### src/rtl/cdb_arbiter_pkg.sv
// Shared CDB types and constants for the completion-bus arbiter and its users.
`ifndef ROB_TAG_LEN
`define ROB_TAG_LEN 6
`endif
`ifndef CDB_NUM_REQ
`define CDB_NUM_REQ 3
`endif

package cdb_arbiter_pkg;

  localparam int unsigned RobTagLen = `ROB_TAG_LEN;
  localparam int unsigned CdbNumReq = `CDB_NUM_REQ;

  localparam int unsigned FU_ALU  = 0;
  localparam int unsigned FU_MULT = 1;
  localparam int unsigned FU_LSU  = 2;

  typedef struct packed {
    logic                 valid;
    logic [RobTagLen-1:0] rob_tag;
    logic [31:0]          value;
  } CDB_DATA;

endpackage

### src/rtl/cdb_arbiter_if.sv
// Functional-unit completion handshake plus the broadcast CDB.
interface cdb_arbiter_if
  import cdb_arbiter_pkg::*;
#(
  parameter int unsigned NUM_REQ = CdbNumReq
);
  logic [NUM_REQ-1:0]                fu_valid;
  logic [NUM_REQ-1:0][RobTagLen-1:0] fu_tag;
  logic [NUM_REQ-1:0][31:0]          fu_value;
  logic [NUM_REQ-1:0]                fu_grant;
  logic [NUM_REQ-1:0]                fu_stall;
  CDB_DATA                           cdb;

  // Arbiter side.
  modport master (
    input  fu_valid, fu_tag, fu_value,
    output fu_grant, fu_stall, cdb
  );

  // Functional-unit / consumer side.
  modport slave (
    output fu_valid, fu_tag, fu_value,
    input  fu_grant, fu_stall, cdb
  );
endinterface

### src/rtl/rr_priority_picker.sv
// Combinational round-robin picker: first requester at or after rr_ptr_i, modulo NUM_REQ.
module rr_priority_picker #(
  parameter int unsigned NUM_REQ = 3,
  localparam int unsigned PtrW   = $clog2(NUM_REQ)
) (
  input  logic [NUM_REQ-1:0] req_i,
  input  logic [PtrW-1:0]    rr_ptr_i,
  output logic [NUM_REQ-1:0] grant_o,
  output logic [PtrW-1:0]    idx_o,
  output logic               valid_o
);

  logic [PtrW-1:0] cand;

  always_comb begin
    grant_o = '0;
    idx_o   = '0;
    valid_o = 1'b0;
    cand    = '0;
    for (int unsigned k = 0; k < NUM_REQ; k++) begin
      cand = PtrW'((32'(rr_ptr_i) + k) % NUM_REQ);
      if (!valid_o && req_i[cand]) begin
        grant_o[cand] = 1'b1;
        idx_o         = cand;
        valid_o       = 1'b1;
      end
    end
  end

endmodule

### src/rtl/cdb_arbiter.sv
// Round-robin arbiter sharing the single registered CDB among completing functional units.
module cdb_arbiter
  import cdb_arbiter_pkg::*;
#(
  parameter int unsigned NUM_REQ = CdbNumReq
) (
  input logic           clk,
  input logic           reset,
  input logic           flush,
  cdb_arbiter_if.master bus
);

  localparam int unsigned PtrW = $clog2(NUM_REQ);

  logic [PtrW-1:0]    rr_ptr_q, rr_ptr_d;
  logic [PtrW-1:0]    win_idx;
  logic [NUM_REQ-1:0] pick_grant;
  logic               pick_valid;
  logic               grant_valid;
  CDB_DATA            cdb_q, cdb_d;

  rr_priority_picker #(
    .NUM_REQ(NUM_REQ)
  ) u_picker (
    .req_i   (bus.fu_valid),
    .rr_ptr_i(rr_ptr_q),
    .grant_o (pick_grant),
    .idx_o   (win_idx),
    .valid_o (pick_valid)
  );

  // Flush suppresses the grant, so the losing units simply keep stalling.
  assign grant_valid  = pick_valid & ~flush;
  assign bus.fu_grant = grant_valid ? pick_grant : '0;
  assign bus.fu_stall = bus.fu_valid & ~bus.fu_grant;
  assign bus.cdb      = cdb_q;

  always_comb begin
    cdb_d       = cdb_q;
    cdb_d.valid = 1'b0;
    rr_ptr_d    = rr_ptr_q;
    if (grant_valid) begin
      cdb_d.valid   = 1'b1;
      cdb_d.rob_tag = bus.fu_tag[win_idx];
      cdb_d.value   = bus.fu_value[win_idx];
      rr_ptr_d      = (win_idx == PtrW'(NUM_REQ - 1)) ? '0 : win_idx + 1'b1;
    end
  end

  always_ff @(posedge clk) begin
    if (reset) begin
      cdb_q    <= '0;
      rr_ptr_q <= '0;
    end else begin
      cdb_q    <= cdb_d;
      rr_ptr_q <= rr_ptr_d;
    end
  end

endmodule

### src/flat_wrapper.sv
// flat-port wrapper written by rule: the top's interface ports become plain ports
module cdb_arbiter_flat import cdb_arbiter_pkg::*;
#(
  parameter int unsigned NUM_REQ = CdbNumReq
)
  (clk, reset, flush, bus_fu_valid, bus_fu_tag, bus_fu_value, bus_fu_grant, bus_fu_stall, bus_cdb);
  cdb_arbiter_if #(.NUM_REQ(NUM_REQ)) bus_i ();
  input logic clk;
  input logic reset;
  input logic flush;
  input wire logic [$bits(bus_i.fu_valid)-1:0] bus_fu_valid;
  input wire logic [$bits(bus_i.fu_tag)-1:0] bus_fu_tag;
  input wire logic [$bits(bus_i.fu_value)-1:0] bus_fu_value;
  output wire logic [$bits(bus_i.fu_grant)-1:0] bus_fu_grant;
  output wire logic [$bits(bus_i.fu_stall)-1:0] bus_fu_stall;
  output wire logic [$bits(bus_i.cdb)-1:0] bus_cdb;
  assign bus_i.fu_valid = bus_fu_valid;
  assign bus_i.fu_tag = bus_fu_tag;
  assign bus_i.fu_value = bus_fu_value;
  assign bus_fu_grant = bus_i.fu_grant;
  assign bus_fu_stall = bus_i.fu_stall;
  assign bus_cdb = bus_i.cdb;
  cdb_arbiter #(.NUM_REQ(NUM_REQ)) u_core (.clk(clk), .reset(reset), .flush(flush), .bus(bus_i));
endmodule
### config.mk
export PLATFORM = ihp-sg13g2
export DESIGN_NAME = cdb_arbiter_flat
export DESIGN_NICKNAME = d
export VERILOG_FILES = /design/src/rtl/cdb_arbiter_pkg.sv /design/src/rtl/cdb_arbiter_if.sv /design/src/rtl/rr_priority_picker.sv /design/src/rtl/cdb_arbiter.sv /design/src/flat_wrapper.sv
export SDC_FILE = /design/constraint.sdc
export NUM_CORES = 1
export LEC_CHECK = 0
export ABC_AREA = 1
export BUFFER_PORTS_ARGS = -buffer_cell sg13g2_buf_2
export CORE_ASPECT_RATIO = 1.1
export CORE_MARGIN = 20
export CORE_UTILIZATION = 49
export DETAILED_ROUTE_END_ITERATION = 16
export PLACE_DENSITY = 0.83
export SYNTH_ARGS = -nofsm -noshare
export SYNTH_HDL_FRONTEND = slang
export SYNTH_SLANG_ARGS = --single-unit
### constraint.sdc
create_clock -name clk -period 1.9 [get_ports clk]
set_clock_uncertainty 0.2 [all_clocks]
set_input_delay 0.38 -clock clk [delete_from_list [all_inputs] [get_ports clk]]
set_output_delay 0.38 -clock clk [all_outputs]
set_load 0.05 [all_outputs]
==> results of run 1 <==
logic make-up (layout without fill, tap and decap cells):
group           count (synthesis)  count (layout)  share of synthesized area, %
flops                          41              41                          36.6
xor+xnor                        1               1                         0.265
compound gates                 81              81                          13.6
simple gates                  233             233                          36.9
buf+inv                        86             318                          12.4
other cells                     1              41                         0.132
repair_timing:
action	4_1_cts	5_1_grt
setup buffers	17	8
hold buffers	0	0
gates resized for setup	18	38
pin swaps	9	16
endpoints found under the setup margin	11	44
final cells by class:
cell class	instances	area share, %
repair buffers	252	30.3
flip-flops and latches	41	24.9
inverters	50	3.62
clock buffers	9	1.62
multi-input cells	315	35.3
clock inverters	7	0.472
tie cells	41	3.69
final timing paths:
| check | cells after the start | endpoint | from | slack, ns |
|---|---|---|---|---|
| max | 11 | bus_fu_stall[2] | u_core.rr_ptr_q[0]$_SDFFE_PP0P_ | -0.17 |
| min reg2reg | 2 | u_core.rr_ptr_q[1]$_SDFFE_PP0P_ | u_core.rr_ptr_q[1]$_SDFFE_PP0P_ | 0.13 |
| max reg2reg | 15 | u_core.bus.cdb[5]$_SDFFE_PP0P_ | u_core.rr_ptr_q[0]$_SDFFE_PP0P_ | 0.05 |
| min | 2 | u_core.rr_ptr_q[1]$_SDFFE_PP0P_ | reset | 0.09 |
power by group through the flow:
stage                     Combinational [W]  Sequential (W)  Clock [W]
final                               0.00310         0.00162   0.000407
after detailed placement            0.00270         0.00164          0
after CTS                           0.00285         0.00162   0.000410
after global routing                0.00336         0.00164   0.000441
after floorplan                     0.00150         0.00202          0
after global placement              0.00263         0.00163          0
layer usage:
layer	vias up	GRT usage, %	share of wire, %
Metal1	1995	-	-
Metal2	1687	29.9	56
Metal3	148	14.3	39
Metal4	0	0.318	5.0
Metal5	-	0	0
sequential cells by signal, summed over array words and instances (netlist names):
signal	flops
u_core.bus.cdb	39
u_core.rr_ptr_q	2
cell usage in the layout, fill, tap and decap left out:
master    count
nor2_2       12
a21oi_1      39
nor2b_2       1
nor2_1        8
tiehi        41
inv_2         4
inv_8         1
nand2_1      47
inv_1        52
dfrbpq_2      2
nand3b_1      1
a21oi_2       4
nand3_1     114
dfrbpq_1     39
xnor2_1       1
buf_4        13
buf_1        50
buf_2       182
nand2b_1     37
nor3_2        3
buf_8        16
o21ai_1      38
nand2_2      10
worst max-delay path: stages, from the launching register on:
cell      delay, ns
dfrbpq_2       0.22
xnor2_1        0.15
nand2_2        0.06
nand3_1        0.09
buf_4          0.11
buf_8          0.07
nor3_2         0.10
a21oi_2        0.10
buf_2          0.11
nor2_2         0.10
nor2_2         0.06
buf_8          0.09
per-stage QoR:
| step | util (%) | cell area [sq um] | instances | setup slack [ns] |
|---|---|---|---|---|
| finish | 76.0 | 8070 | 715 | -0.169 |
| global route | 76.0 | 8070 | 715 | -0.268 |
| CTS | 74.4 | 7890 | 712 | -0.0684 |
| detailed placement | 70.5 | 7490 | 679 | -0.0924 |
| global placement | 70.5 | 7480 | 678 | 0.0160 |
| floorplan | - | 5830 | 483 | -0.0757 |
==> impl_metrics.env, run 1 <==
export IMPL_outcome="finished, violations left"
export IMPL_violations="setup timing"
export IMPL_min_period_ns=2.07
export IMPL_htreeDepth=3
export IMPL_ant_nets=0
export IMPL_critPathKind="flop to output port"
export IMPL_setup_viol=6
export IMPL_ys_warn_count=1
export IMPL_cts_root_buf="buf_4"
export IMPL_drv_fanout=0
export IMPL_synth_common_cells="nand3_1 (114), nand2_1 (54), inv_1 (48)"
export IMPL_clockBufferDepth=2
export IMPL_ys_ff_latch=41
export IMPL_wl_metal4_um=851
export IMPL_grt_overflow_total=0
export IMPL_route_metal3_wl_um=6640
export IMPL_synthDistinctLibCells=22
export IMPL_antenna_found_initial=0
export IMPL_netlist_area_sq_um=5480
export IMPL_fin_nets=830
export IMPL_path_max_fanout=5
export IMPL_maxCapViolCount=0
export IMPL_dieWidth_um=141
export IMPL_synthCells=443
export IMPL_min_path_type="primary input to flop"
export IMPL_p_int_w=0.00295
export IMPL_rsz0062_at_grt="yes"
export IMPL_grt_max_degree=9
export IMPL_synth_area_leaders="dfrbpq_1 (37%), nand3_1 (19%), nand2_1 (7.1%), a21oi_1 (6.8%), o21ai_1 (6.3%)"
export IMPL_hold_ws_ns=0.0901
export IMPL_num_vias=3830
export IMPL_gp_congestion=0.577
export IMPL_post_drt_wl_per_cell_um=23.6
export IMPL_finalMaxSlewViolations=0
export IMPL_fin_crit_sh_pct=109
export IMPL_slew_headroom_pct=93.2
export IMPL_track_usage_pct=10.6
export IMPL_crit_required_ns=1.32
export IMPL_antennaDiodeCount=0
export IMPL_yosysSeqAreaShare_pct=36.6
export IMPL_p_sw_share_pct=42.4
export IMPL_endpoint_kind="output port"
export IMPL_grt_pass1_vias=3697
export IMPL_pwr_share_comb_pct=60.4
export IMPL_drc=0
export IMPL_grt_pass1_wl_um=24800
export IMPL_fin_ws_ns=-0.169
export IMPL_synth_flop_cell="dfrbpq_1"
export IMPL_dr_pass1_iters=4
export IMPL_io_buffers=164
export IMPL_io_pins=165
export IMPL_p_total_w=0.00513
export IMPL_power_switching_w=0.00218
export IMPL_worstMarginPinSlew_ns=0.172
export IMPL_cts_buffers=9
export IMPL_clock_sinks=41
export IMPL_yosysTopAreaCell="dfrbpq_1"
export IMPL_crit_path_start_kind="flop"
export IMPL_metal2_length_um=9400
export IMPL_layout_drive_gt1_share_pct=34.7
export IMPL_core_sq_um=10600
export IMPL_drtIter0Drc=250
export IMPL_cts_tree="built"
export IMPL_clkTransAtPathRegs_ns=0.05
export IMPL_rows=28
export IMPL_syn_area_per_cell_sq_um=12.4
export IMPL_nWellTaps=0
export IMPL_avgViaCountPerCell=5.36
export IMPL_clk_latency_ns=0.22
export IMPL_fin_tns_setup_ns=-0.714
export IMPL_die_area_sq_um=21300
export IMPL_cp_arrival_ns=1.49
export IMPL_sequentialPowerShare_pct=31.7
export IMPL_peakVddDrop_v=0.0127
export IMPL_area_delta_synth_final_pct=47.3
export IMPL_hpwl_um=13700
export IMPL_fillers=504
export IMPL_regArea_sq_um=2010
export IMPL_wl_um=16900
export IMPL_hold_viol_final=0
export IMPL_synth_top_cell_area_share_pct=36.6
export IMPL_clockPowerShare_pct=7.9
export IMPL_multi_input_area_sq_um=2850
export IMPL_leakagePower_nw=218
export IMPL_initial_core_util_pct=51.6
export IMPL_die_h_um=151
export IMPL_yosys_cell_count_top_type="nand3_1"
export IMPL_timing_fmax_ghz=0.483
export IMPL_power_density_nw_per_um2=635
Note: power is estimated with default switching activity, not from simulation.
==> inputs of run 2 (changes only) <==
RECOVER_POWER = 25   (was unset)
==> impl_metrics.env, run 2 (synthesis gave the netlist of run 1 again) <==
export IMPL_outcome="finished, violations left"
export IMPL_violations="setup timing"
export IMPL_min_period_ns=2.07
export IMPL_grt_pass1_wl_um=24800
export IMPL_nWellTaps=0
export IMPL_fin_ws_ns=-0.172
export IMPL_io_buffers=164
export IMPL_fin_nets=830
export IMPL_metal2_length_um=9350
export IMPL_drc=0
export IMPL_grt_max_degree=9
export IMPL_dieWidth_um=141
export IMPL_cts_root_buf="buf_4"
export IMPL_hpwl_um=13700
export IMPL_post_drt_wl_per_cell_um=23.7
export IMPL_timing_fmax_ghz=0.483
export IMPL_num_vias=3842
export IMPL_clock_sinks=41
export IMPL_drv_fanout=0
export IMPL_wl_um=16900
export IMPL_min_path_type="primary input to flop"
export IMPL_final_cell_mix="buf_2 (164), nand3_1 (114), buf_1 (68), inv_1 (52), nand2_1 (47)"
export IMPL_cts_buffers=9
export IMPL_rows=28
export IMPL_peakVddDrop_v=0.0135
export IMPL_clockBufferDepth=2
export IMPL_grt_pass1_vias=3697
export IMPL_top_usage_layer="Metal2"
export IMPL_crit_path_start_kind="flop"
export IMPL_dr_pass1_iters=4
export IMPL_metal4_usage_pct=0.318
export IMPL_fin_crit_sh_pct=109
export IMPL_avgViaCountPerCell=5.37
export IMPL_rsz0062_at_grt="yes"
export IMPL_critPathSlowestCell="dfrbpq_2"
export IMPL_track_usage_pct=10.6
export IMPL_cp_arrival_ns=1.49
export IMPL_setup_viol=6
export IMPL_wl_metal4_um=976
export IMPL_fin_tns_setup_ns=-0.738
export IMPL_metal3_usage_pct=14.3
export IMPL_largest_reg_flops=39
export IMPL_area_delta_synth_final_pct=46.7
export IMPL_io_pins=165
export IMPL_gp_congestion=0.577
export IMPL_grt_util_metal2_pct=29.9
export IMPL_critPathKind="flop to output port"
export IMPL_route_metal3_wl_um=6600
export IMPL_fin_area_sq_um=8040
export IMPL_antennaDiodeCount=0
export IMPL_grt_overflow_total=0
export IMPL_hold_viol_final=0
export IMPL_postPlaceCellArea_sq_um=7490
export IMPL_core_sq_um=10600
export IMPL_htreeDepth=3
export IMPL_ant_nets=0
export IMPL_clk_latency_ns=0.22
export IMPL_cts_tree="built"
export IMPL_die_area_sq_um=21300
export IMPL_clkTransAtPathRegs_ns=0.05
export IMPL_drtIter0Drc=234
export IMPL_slowest_delay_ns=0.22
export IMPL_slew_headroom_pct=90.3
export IMPL_die_h_um=151
export IMPL_cp_cell_sequence="xnor2_1 -> nand2_2 -> nand3_1 -> buf_4 -> buf_8 -> nor3_2 -> a21oi_2 -> buf_2 -> nor2_2 -> nor2_2 -> buf_8"
export IMPL_path_max_fanout=5
export IMPL_power_density_nw_per_um2=636
export IMPL_crit_required_ns=1.32
export IMPL_layout_drive_gt1_share_pct=32.2
export IMPL_antenna_found_initial=0
export IMPL_layout_commonest_cell="buf_2"
export IMPL_initial_core_util_pct=51.6
export IMPL_maxCapViolCount=0
export IMPL_leakagePower_nw=217
export IMPL_worstMarginPinSlew_ns=0.243
export IMPL_endpoint_kind="output port"
export IMPL_finalMaxSlewViolations=0
export IMPL_fillers=517
==> run 2: cell count changes in the layout (fill, tap and decap cells not counted) <==
cell   before  now
buf_1      50   68
buf_2     182  164
==> run 2: worst max-delay path: cells and delay by family, from the launching register on <==
family | cells | cell delay [ns]
buf+inv | 4 | 0.38
xor+xnor | 1 | 0.16
simple gates | 5 | 0.41
flops | 1 | 0.22
compound gates | 1 | 0.10
==> run 2: layout make-up <==
type | count | area [sq um] | area share [%]
clock buffer | 9 | 131 | 1.62
clock inverter | 7 | 38.1 | 0.474
inverter | 50 | 292 | 3.63
multi-input combinational | 315 | 2850 | 35.5
sequential | 41 | 2010 | 25.0
tie | 41 | 298 | 3.70
timing repair buffer | 252 | 2420 | 30.1
==> run 2: per-layer routing <==
metal,share of wire [%],vias up
Metal2,55,1683
Metal5,0,-
Metal4,5.8,0
Metal3,39,167
Metal1,-,1992
==> run 2: path summary, 6_finish.rpt <==
check	endpoint	startpoint	depth (start not counted)	slack, ns
min	u_core.rr_ptr_q[1]$_SDFFE_PP0P_	reset	2	0.09
min reg2reg	u_core.rr_ptr_q[1]$_SDFFE_PP0P_	u_core.rr_ptr_q[1]$_SDFFE_PP0P_	2	0.13
max	bus_fu_stall[2]	u_core.rr_ptr_q[0]$_SDFFE_PP0P_	11	-0.17
max reg2reg	u_core.bus.cdb[5]$_SDFFE_PP0P_	u_core.rr_ptr_q[0]$_SDFFE_PP0P_	15	0.04
==> run 2: report_power, final <==
group / switching, W / internal, W
Combinational: 0.00186 / 0.00122
Clock: 0.000220 / 0.000186
Sequential: 0.000101 / 0.00152
Total: 0.00218 / 0.00293
==> run 2: through the flow <==
stage	util, %	hold slack (ns)	setup slack [ns]	cells	total power (W)
floorplan	-	0.114	-0.0757	483	0.00352
global placement	70.5	0.116	0.0160	678	0.00426
detailed placement	70.5	0.125	-0.0924	679	0.00433
CTS	74.4	0.0800	-0.0684	712	0.00489
global route	75.7	0.0697	-0.268	715	0.00541
finish	75.7	0.0906	-0.172	715	0.00511
==> run 2: what timing repair did <==
item	4_1_cts	5_1_grt
gates resized for setup	18	38
setup buffers	17	8
setup endpoints to repair	11	44
hold buffers	0	0
pin swaps	9	16
